===== config.mk =====
export PLATFORM = asap7
export DESIGN_NAME = router_reg13_flat
export DESIGN_NICKNAME = d
export VERILOG_FILES = /design/src/rtl/router_reg13_if.sv /design/src/rtl/router_reg13.sv /design/src/flat_wrapper.sv
export SDC_FILE = /design/constraint.sdc
export NUM_CORES = 1
export LEC_CHECK = 0
export BUFFER_PORTS_ARGS = -buffer_cell BUFx2_ASAP7_75t_R
export CORE_MARGIN = 2.5
export CORE_UTILIZATION = 50
export CORNER = TC
export CTS_CLUSTER_SIZE = 30
export DETAILED_ROUTE_END_ITERATION = 12
export PLACE_DENSITY = 0.77
export SYNTH_ARGS = -nofsm -noshare
export SYNTH_HDL_FRONTEND = slang
export SYNTH_SLANG_ARGS = --single-unit
export TNS_END_PERCENT = 30

===== constraint.sdc =====
# times in ps, capacitances in fF
create_clock -name clk -period 220 [get_ports clk]
set_clock_uncertainty 5 [all_clocks]
set_input_delay 55 -clock clk [delete_from_list [all_inputs] [get_ports clk]]
set_output_delay 55 -clock clk [all_outputs]
set_load 2 [all_outputs]

===== src/rtl/router_reg13_if.sv =====
// Bus between the router control FSM / source side and the router register stage.
// The FSM-side driver uses master; the register stage uses slave.
interface router_reg13_if #(
    parameter int DW = 8
);
    logic          pkt_valid;
    logic [DW-1:0] data_in;
    logic          fifo_full;
    logic          detect_add;
    logic          ld_state;
    logic          laf_state;
    logic          full_state;
    logic          lfd_state;
    logic          rst_int_reg;
    logic [DW-1:0] dout;
    logic          parity_done;
    logic          low_pkt_valid;
    logic          err;

    // No valid/ready pair here: the FSM strobes are one-hot per cycle and every
    // output is a registered level that the FSM samples on the next clock.
    modport master (
        output pkt_valid, data_in, fifo_full, detect_add, ld_state, laf_state,
               full_state, lfd_state, rst_int_reg,
        input  dout, parity_done, low_pkt_valid, err
    );

    modport slave (
        input  pkt_valid, data_in, fifo_full, detect_add, ld_state, laf_state,
               full_state, lfd_state, rst_int_reg,
        output dout, parity_done, low_pkt_valid, err
    );
endinterface


===== src/rtl/router_reg13.sv =====
// Datapath register stage of the 1x3 router: header/full-byte holding, FIFO write
// byte, running parity, and the parity_done / low_pkt_valid / err status flags.
module router_reg13 #(
    parameter int DW = 8
) (
    input logic            clk,
    input logic            resetn,
    router_reg13_if.slave  bus
);
    logic [DW-1:0] header_q,     header_d;
    logic [DW-1:0] full_byte_q,  full_byte_d;
    logic [DW-1:0] dout_q,       dout_d;
    logic [DW-1:0] int_parity_q, int_parity_d;
    logic [DW-1:0] pkt_parity_q, pkt_parity_d;
    logic          parity_done_q, parity_done_d;
    logic          pd_prev_q,     pd_prev_d;
    logic          low_pv_q,      low_pv_d;
    logic          err_q,         err_d;
    logic          cap_ld, cap_laf;

    always_comb begin
        header_d      = header_q;
        full_byte_d   = full_byte_q;
        dout_d        = dout_q;
        int_parity_d  = int_parity_q;
        pkt_parity_d  = pkt_parity_q;
        parity_done_d = parity_done_q;
        pd_prev_d     = parity_done_q;
        low_pv_d      = low_pv_q;
        err_d         = err_q;

        // Parity byte is either taken straight off the bus or replayed from full_byte.
        cap_ld  = bus.ld_state && !bus.pkt_valid && !bus.fifo_full;
        cap_laf = bus.laf_state && low_pv_q && !parity_done_q;

        if (bus.detect_add && bus.pkt_valid)
            header_d = bus.data_in;

        if (bus.lfd_state)
            dout_d = header_q;
        else if (bus.ld_state && !bus.fifo_full)
            dout_d = bus.data_in;
        else if (bus.laf_state)
            dout_d = full_byte_q;

        if (bus.ld_state && bus.fifo_full)
            full_byte_d = bus.data_in;

        if (bus.detect_add)
            int_parity_d = '0;
        else if (bus.lfd_state)
            int_parity_d = int_parity_q ^ header_q;
        else if (bus.pkt_valid && bus.ld_state && !bus.full_state)
            int_parity_d = int_parity_q ^ bus.data_in;

        if (cap_ld)
            pkt_parity_d = bus.data_in;
        else if (cap_laf)
            pkt_parity_d = full_byte_q;

        if (bus.detect_add)
            parity_done_d = 1'b0;
        else if (cap_ld || cap_laf)
            parity_done_d = 1'b1;

        if (bus.rst_int_reg)
            low_pv_d = 1'b0;
        else if (bus.ld_state && !bus.pkt_valid)
            low_pv_d = 1'b1;

        // Compare one clock after parity_done rises, once both parities are registered.
        if (bus.detect_add)
            err_d = 1'b0;
        else if (parity_done_q && !pd_prev_q)
            err_d = (int_parity_q != pkt_parity_q);
    end

    always_ff @(posedge clk or negedge resetn) begin
        if (!resetn) begin
            header_q      <= '0;
            full_byte_q   <= '0;
            dout_q        <= '0;
            int_parity_q  <= '0;
            pkt_parity_q  <= '0;
            parity_done_q <= 1'b0;
            pd_prev_q     <= 1'b0;
            low_pv_q      <= 1'b0;
            err_q         <= 1'b0;
        end else begin
            header_q      <= header_d;
            full_byte_q   <= full_byte_d;
            dout_q        <= dout_d;
            int_parity_q  <= int_parity_d;
            pkt_parity_q  <= pkt_parity_d;
            parity_done_q <= parity_done_d;
            pd_prev_q     <= pd_prev_d;
            low_pv_q      <= low_pv_d;
            err_q         <= err_d;
        end
    end

    assign bus.dout          = dout_q;
    assign bus.parity_done   = parity_done_q;
    assign bus.low_pkt_valid = low_pv_q;
    assign bus.err           = err_q;
endmodule


===== src/flat_wrapper.sv =====
// flat-port wrapper written by rule: the top's interface ports become plain ports
module router_reg13_flat 
#(
    parameter int DW = 8
)
  (clk, resetn, bus_pkt_valid, bus_data_in, bus_fifo_full, bus_detect_add, bus_ld_state, bus_laf_state, bus_full_state, bus_lfd_state, bus_rst_int_reg, bus_dout, bus_parity_done, bus_low_pkt_valid, bus_err);
  router_reg13_if #(.DW(DW)) bus_i ();
  input logic clk;
  input logic resetn;
  input wire logic [$bits(bus_i.pkt_valid)-1:0] bus_pkt_valid;
  input wire logic [$bits(bus_i.data_in)-1:0] bus_data_in;
  input wire logic [$bits(bus_i.fifo_full)-1:0] bus_fifo_full;
  input wire logic [$bits(bus_i.detect_add)-1:0] bus_detect_add;
  input wire logic [$bits(bus_i.ld_state)-1:0] bus_ld_state;
  input wire logic [$bits(bus_i.laf_state)-1:0] bus_laf_state;
  input wire logic [$bits(bus_i.full_state)-1:0] bus_full_state;
  input wire logic [$bits(bus_i.lfd_state)-1:0] bus_lfd_state;
  input wire logic [$bits(bus_i.rst_int_reg)-1:0] bus_rst_int_reg;
  output wire logic [$bits(bus_i.dout)-1:0] bus_dout;
  output wire logic [$bits(bus_i.parity_done)-1:0] bus_parity_done;
  output wire logic [$bits(bus_i.low_pkt_valid)-1:0] bus_low_pkt_valid;
  output wire logic [$bits(bus_i.err)-1:0] bus_err;
  assign bus_i.pkt_valid = bus_pkt_valid;
  assign bus_i.data_in = bus_data_in;
  assign bus_i.fifo_full = bus_fifo_full;
  assign bus_i.detect_add = bus_detect_add;
  assign bus_i.ld_state = bus_ld_state;
  assign bus_i.laf_state = bus_laf_state;
  assign bus_i.full_state = bus_full_state;
  assign bus_i.lfd_state = bus_lfd_state;
  assign bus_i.rst_int_reg = bus_rst_int_reg;
  assign bus_dout = bus_i.dout;
  assign bus_parity_done = bus_i.parity_done;
  assign bus_low_pkt_valid = bus_i.low_pkt_valid;
  assign bus_err = bus_i.err;
  router_reg13 #(.DW(DW)) u_core (.clk(clk), .resetn(resetn), .bus(bus_i));
endmodule

# Word-level counts from Yosys, hierarchy flattened
# Cells that the tools add are included.
# word_totals
regBits	44
in_bits	18
out_inout_bits	11
elab_cells	48
# classes
eq_ne	1
n_mux	14
bitwise_logic	2
n_reduce_logical	22
# op_table
op	count
$mux W8	8
$xor A8 B8 Y8	2
$logic_and A1 B1 Y1	10
$ne A8 B8 Y1	1
$reduce_bool A2 Y1	4
$mux W1	6
$reduce_bool A3 Y1	2
$logic_not A1 Y1	5
$logic_or A1 B1 Y1	1

# Longest topological paths before layout
# Gate-level depths: netlist of the first run.
# logic_depth
word_depth	6
depth_mapped	7
mapped_depth_nobuf	5

# Worst setup path before layout of the first run
# Ideal clock, no wire load.
# synth_path
path_kind	input-to-reg
startpoint	input bus_detect_add
endpoint	register u_core.int_parity_q[1]
setup_time_ps	18.6
arrival_time_ps	215.8
t_required_ps	196.4
path_slack_ps	-19.4
path_stages	7
path_buffers	2
path_cell_list	BUFx4f -> INVx1 -> OA211x2 -> BUFx6f -> AO21x1 -> XOR2x2 -> AND2x4
# synth_via
elab_chain_cells	1
word_cells_on_any_way	2
classes_between	mux: 1; reduce/logical: 1
# synth_rtl
element	line	text
start, declared	flat_wrapper.sv:13	input wire logic [$bits(bus_i.detect_add)-1:0] bus_detect_add;
$reduce_bool A3 Y1 (no source line) or $mux W8 (tied branches)	n/a	
end signal, assigned	router_reg13.sv:93	int_parity_q <= int_parity_d;
end, declared	router_reg13.sv:13	logic [DW-1:0] int_parity_q, int_parity_d;
# Parallel ways exist; a longest one is shown, timed or not.
# A chain may end at the register's enable or synchronous reset.

# Worst setup path in the final report of the first run
# layout_path
startpoint	register u_core.int_parity_q[4]
endpoint	register u_core.err_q (netlist: u_core.bus.err)
# layout_via
elab_chain_cells	3
# layout_rtl
element	line	text
$ne A8 B8 Y1	router_reg13.sv:75	err_d = (int_parity_q != pkt_parity_q);
$mux W1	router_reg13.sv:74	else if (parity_done_q && !pd_prev_q)
$mux W1	router_reg13.sv:72	if (bus.detect_add)
end signal, assigned	router_reg13.sv:98	err_q <= err_d;
end, declared	router_reg13.sv:18	logic err_q, err_d;
# Every way passes these cells. The select of a mux whose other input is x is not followed.

==> results.txt, run 1 <==
Status: finished with violations
Failing checks: negative setup slack
# placed instances: 398
Area of the multi-input gates: 16.49 sq um
M4 WL post-DR: 84 microns
Post-synthesis compound-gate area fraction: 18.87%
Period utilization: 105.3%
VDD IR-drop max: 3532 uV
Ant. Diodes: 0
Drt pass-1 iters: 3
Clk pwr share: 20.0%
Post-layout util: 65.58%
Root buffer cell: BUFx2
Largest family of logic cells by synthesized area: simple AND/OR/NAND/NOR gates
Critical Path Max Stage Delay: 72 ps
Detail Route Antenna Nets: 0
CP max-delay cell: DFFASRHQNx1
Pint: 405.4 uW
Final Non-Filler Cells: 409
Avg Vias per Cell: 6.171
Commonest non-fill, non-tap cells in the layout: 44 x DFFASRHQNx1, 44 x TIEHIx1, 36 x NAND2x1
Wire length of the first global-routing pass: 1173 microns
Cell variety after synth: 24
Setup CP Type: flop to flop
Drt total wl: 775 microns
DRT iter0 DRCs: 97
Die Width: 13.50 microns
Yosys reg bits: 44
Setup tns final: -45.23 ps
R2R Setup Slk: -12 ps
Dpl ws: -24.50 ps
Pwr Total: 594.1 uW
Cell Area, Synth: 36.09 sq um
Sequential cell area: 16.68 sq um
Largest net degree at the start of global routing: 45
Crit end category: flop
Worst Hold Class: input pin to async pin
Net Sw Frac: 31.75%
Register area share after synthesis: 46.22%
Die area: 182.1 sq um
Placed Area: 43.22 sq um
Post-route cell area: 44.75 sq um
Post-synthesis simple-gate area fraction: 19.07%
Number of H-tree levels: 2
Achievable Freq: 4317 MHz
Core area: 68.23 sq um
Warnings from Yosys: 1
Clk sinks: 44
Drt wl/cell: 1.895 microns
Crit path required time: 271 ps
Vias in the first global route: 2241
Final setup viols: 12
Max-cap viol count: 0
Max Root-Sink Buffers: 2
M3 wire len: 402 microns
RSZ-0062 raised after global routing: true
Fin nets: 367
Share of post-route cells with drive strength above 1: 38.40%
Critical path launch point type: flop
Initial Util: 52.89%
PwrDens: 13280 nW/um^2
GRT Total Usage: 5.100%
Reg2reg path depth: 5
Via count: 2524
Most frequent CP cell: OR4x1
RePlAce Congestion: 0.5163
RR Startpoint: u_core.int_parity_q[4]
Hold_ws: 0.1070 ps
Sequential group share of total power: 43.8%
# port buffers: 28
R2r endpoint: u_core.bus.err
Post-synthesis xor/xnor area fraction: 7.111%
Wl on M2: 262 microns
Worst Path Arrival: 283 ps
Worst-path clk slew: 38 ps
I/O Pins: 29
Logic pwr share: 36.1%
Mean post-synth cell area: 0.1432 sq um
Chip height: 13.50 microns
LEAKAGE: 30.56 nW
CTS tree: built
Final HPWL DP: 617.3 microns
Cells after Synth: 252
GRT Residual Overflow: 0
Worst Max-Slew Pin Slew: 93.66 ps
# rows: 30
CP Cell Sequence: XOR2x2 -> OR4x1 -> OR4x1 -> OR4x1 -> AND3x2
Worst-Skew Late Latency: 55 ps
Area Overhead vs Synth: 24.00%
Net Sw Power: 188.7 uW
Max Slew Vio Count: 0
Filler cell count: 349
Hold Violations, Final: 0
Slew HR: 70.73%
Final min period: 231.6 ps
Final worst slack: -11.64 ps
Crit path max fanout: 2
DRC: 0
CTS Buf Count: 5
Post-synthesis adder-cell area fraction: 0%
-- final cells by class --
class,count,area share (%)
Clock buffer,7,1.434
Inverter,38,3.975
Multi-Input combinational cell,156,36.85
Sequential cell,44,37.28
Tap cell,60,3.910
Tie cell,44,4.301
Timing Repair Buffer,60,12.25
-- worst max-delay path, delay by kind of cell (launching register included) --
family,cells,cell delay [ps]
XOR/XNOR,1,32
flip-flops,1,72
AND/OR/NAND/NOR,4,123
-- Yosys cell counts --
cell	number	area, sq um
OA21x2	15	1.531
NOR2x1	1	0.08748
AO21x1	25	2.187
INVx2	1	0.05832
XOR2x2	16	2.566
BUFx6f	4	0.5832
BUFx3	2	0.1750
INVx3	1	0.07290
TIEHIx1	1	0.04374
AND3x1	9	0.7873
OR4x1	3	0.3062
AND2x4	6	0.8748
AND3x2	1	0.1021
AND2x2	5	0.4374
BUFx4f	3	0.3499
OR3x1	10	0.8748
AOI21x1	8	0.9331
OR2x2	1	0.08748
BUFx2	4	0.2916
INVx1	36	1.575
DFFASRHQNx1	44	16.68
NAND2x1	38	3.324
AO221x1	2	0.2916
OA211x2	16	1.866
-- how the worst max path moves through the flow --
| stage | slack (ps) | start | cells past startpoint | endpoint |
|---|---|---|---|---|
| 3_5_place_dp | -25 | bus_lfd_state | 5 | u_core.bus.dout[3] |
| 2_1_floorplan | -12 | bus_lfd_state | 7 | u_core.int_parity_q[1] |
| 5_1_grt | -18 | u_core.pkt_parity_q[6] | 5 | u_core.bus.err |
| 4_1_cts | -19 | u_core.int_parity_q[4] | 5 | u_core.bus.err |
| 6_report | -12 | u_core.int_parity_q[4] | 5 | u_core.bus.err |
| 3_3_place_gp | -19 | bus_lfd_state | 5 | u_core.bus.dout[4] |
-- cells by family after synthesis --
group           count (synthesis)
compound gates                 66
xor+xnor                       16
buf+inv                        51
flops                          44
other cells                     1
simple gates                   74
-- metal layers --
layer	vias up	share of wire [%]	GRT usage [%]
M7	-	0	0
M4	32	11	1.969
M6	0	0	0
M3	158	52	10.68
M2	1370	34	10.71
M5	0	3.4	1.292
M1	964	-	-
-- timing repair --
action / 4_1_cts / 5_1_grt
gates cloned: 0 / 2
resized for setup: 9 / 11
hold buffers: 1 / 0
setup buffers: 1 / 0
pin swaps: 6 / 5
endpoints found under the setup margin: 9 / 19
hold endpoints to repair: 1 / 0
-- state kept, by name, indices dropped and copies added (netlist names) --
name and count:
u_core.bus.dout 8, u_core.full_byte_q 8, u_core.header_q 8, u_core.int_parity_q 8
u_core.pkt_parity_q 8, u_core.bus.err 1, u_core.bus.low_pkt_valid 1, u_core.bus.parity_done 1
u_core.pd_prev_q 1
-- power groups by stage --
| stage | Clock [mW] | Sequential [mW] | Combinational (mW) |
|---|---|---|---|
| 6_report | 0.119 | 0.260 | 0.215 |
| 5_1_grt | 0.125 | 0.263 | 0.224 |
| 4_1_cts | 0.119 | 0.260 | 0.212 |
| 3_5_place_dp | 0 | 0.267 | 0.208 |
| 3_3_place_gp | 0 | 0.266 | 0.206 |
| 2_1_floorplan | 0 | 0.263 | 0.158 |
No activity file was read; power rests on OpenSTA's default activity.
==> run 2, diff against run 1 <==
CELL_PAD_IN_SITES_DETAIL_PLACEMENT = 1   (was not set)
CELL_PAD_IN_SITES_GLOBAL_PLACEMENT = 1   (was not set)
CORE_UTILIZATION = 43   (was 50)
PLACE_DENSITY = 0.73   (was 0.77)
==> results.txt, run 2 (synthesized netlist as in run 1, its figures left out) <==
Worst Path Arrival: 280 ps (-2 ps)
Commonest non-fill, non-tap cells in the layout: 44 x DFFASRHQNx1, 44 x TIEHIx1, 43 x BUFx3
Via count: 2548 (+0.95%)
Chip height: 14.16 microns (+4.9%)
# port buffers: 28 (unchanged)
Critical Path Max Stage Delay: 70 ps (-2 ps)
Worst Max-Slew Pin Slew: 74.83 ps (-18.83 ps)
Fin nets: 377 (+2.7%)
RR Startpoint: u_core.pkt_parity_q[6]
VDD IR-drop max: 3962 uV (+12%)
Avg Vias per Cell: 5.995 (-2.8%)
R2r endpoint: u_core.bus.err
Vias in the first global route: 2363 (+5.4%)
Final HPWL DP: 693.4 microns (+12%)
DRC: 0 (unchanged)
I/O Pins: 29 (unchanged)
CTS tree: built
Clk sinks: 44 (unchanged)
Period utilization: 104.8% (-0.46 points)
CP Cell Sequence: XOR2x2 -> OR4x1 -> OR4x1 -> OR4x1 -> AND3x2
Drt total wl: 843 microns (+8.8%)
CP bufs+invs: 0 (unchanged)
Setup CP Type: flop to flop
Final min period: 230.6 ps (-1.013 ps)
Failing checks: negative setup slack
Final worst slack: -10.63 ps (+1.013 ps)
Die area: 200.5 sq um (+10%)
Largest net degree at the start of global routing: 19 (-58%)
CP max-delay cell: DFFASRHQNx1
Family with the most delay on the worst path: simple AND/OR/NAND/NOR gates
M3 wire len: 420 microns (+4.5%)
Root buffer cell: BUFx2
PwrDens: 13290 nW/um^2 (about the same)
RePlAce Congestion: 0.5592 (+8.3%)
Die Width: 14.16 microns (+4.9%)
CTS Buf Count: 5 (unchanged)
Drt wl/cell: 1.984 microns (+4.7%)
Ant. Diodes: 0 (unchanged)
Number of H-tree levels: 2 (unchanged)
R2R Setup Slk: -11 ps (about the same)
Wl on M2: 322 microns (+23%)
Hold Violations, Final: 0 (unchanged)
Post-layout util: 56.31% (-9.3 points)
Setup tns final: -46.95 ps (-1.719 ps)
Core area: 80.83 sq um (+18%)
Share of post-route cells with drive strength above 1: 39.28% (+0.88 points)
Detail Route Antenna Nets: 0 (unchanged)
Slew HR: 76.62% (+5.9 points)
Drt pass-1 iters: 4 (+1)
Critical path launch point type: flop
Worst Hold Class: input pin to async pin
Initial Util: 44.64% (-8.2 points)
Worst-path clk slew: 39 ps (about the same)
Max-cap viol count: 0 (unchanged)
Max Slew Vio Count: 0 (unchanged)
Achievable Freq: 4336 MHz (+0.44%)
Crit path required time: 270 ps (about the same)
GRT Total Usage: 5.180% (+0.080 points)
Worst-Skew Late Latency: 55 ps (about the same)
Most frequent CP cell: OR4x1
Area Overhead vs Synth: 26.14%
Dpl ws: -23.00 ps (+1.506 ps)
M4 WL post-DR: 73 microns (-13%)
LEAKAGE: 31.14 nW (+1.9%)
Final setup viols: 13 (+1)
RSZ-0062 raised after global routing: true
Wire length of the first global-routing pass: 1293 microns (+10%)
GRT Residual Overflow: 0 (unchanged)
# rows: 33 (+10%)
Pwr Total: 605.0 uW (+1.8%)
DRT iter0 DRCs: 126 (+30%)
Crit end category: flop
Status: finished with violations
Crit path max fanout: 2 (unchanged)
Max Root-Sink Buffers: 2 (unchanged)
Reg2reg path depth: 5 (unchanged)
[run 2: worst max-delay path by stage]
| stage | startpoint | to | cells past startpoint |
|---|---|---|---|
| floorplan | bus_lfd_state | u_core.int_parity_q[1] | 7 |
| global placement | bus_lfd_state | u_core.bus.dout[1] | 5 |
| detailed placement | bus_lfd_state | u_core.bus.dout[2] | 5 |
| CTS | u_core.int_parity_q[7] | u_core.bus.err | 5 |
| global route | u_core.int_parity_q[0] | u_core.bus.err | 5 |
| finish | u_core.pkt_parity_q[6] | u_core.bus.err | 5 |
[run 2: layout make-up]
class | instances | area (sq um)
Sequential cell | 44 | 16.68
Timing Repair Buffer | 70 | 6.313
Tie cell | 44 | 1.925
Multi-Input combinational cell | 156 | 16.26
Tap cell | 66 | 1.925
Clock buffer | 7 | 0.6415
Fill cell | 604 | 35.31
Inverter | 38 | 1.779
[run 2: per-stage QoR]
step	cell area, sq um	hold slack [ps]	cells
finish	45.52	9.946	425
global route	45.52	8.835	425
CTS	45.13	11.01	422
detailed placement	43.74	53.74	408
global placement	43.74	53.09	408
floorplan	38.17	28.84	295
[run 2: power breakdown]
part	total (mW)	switching, mW	leakage, nW	internal [mW]
clock network	0.120	0.0736	0.716	0.0467
registers	0.259	0.0256	7.62	0.234
logic	0.225	0.0934	22.8	0.132
total	0.605	0.193	31.1	0.412
[run 2: worst register-to-register path, stage by stage (launching register included)]
cell,delay [ps]
DFFASRHQNx1,70
XOR2x2,32
OR4x1,38
OR4x1,35
OR4x1,33
AND3x2,18
[run 2: metal layers]
metal / track usage, % / share of wire [%]
M7: 0 / 0
M6: 0 / 0
M5: 1.302 / 3.2
M4: 1.678 / 8.7
M3: 10.57 / 50
M2: 11.54 / 38
[run 2: timing repair]
item | in CTS | in global routing
resized for setup | 8 | 6
endpoints found under the hold margin | 15 | 0
hold buffers | 2 | 0
pin swaps | 5 | 5
endpoints found under the setup margin | 14 | 20
setup buffers | 5 | 3
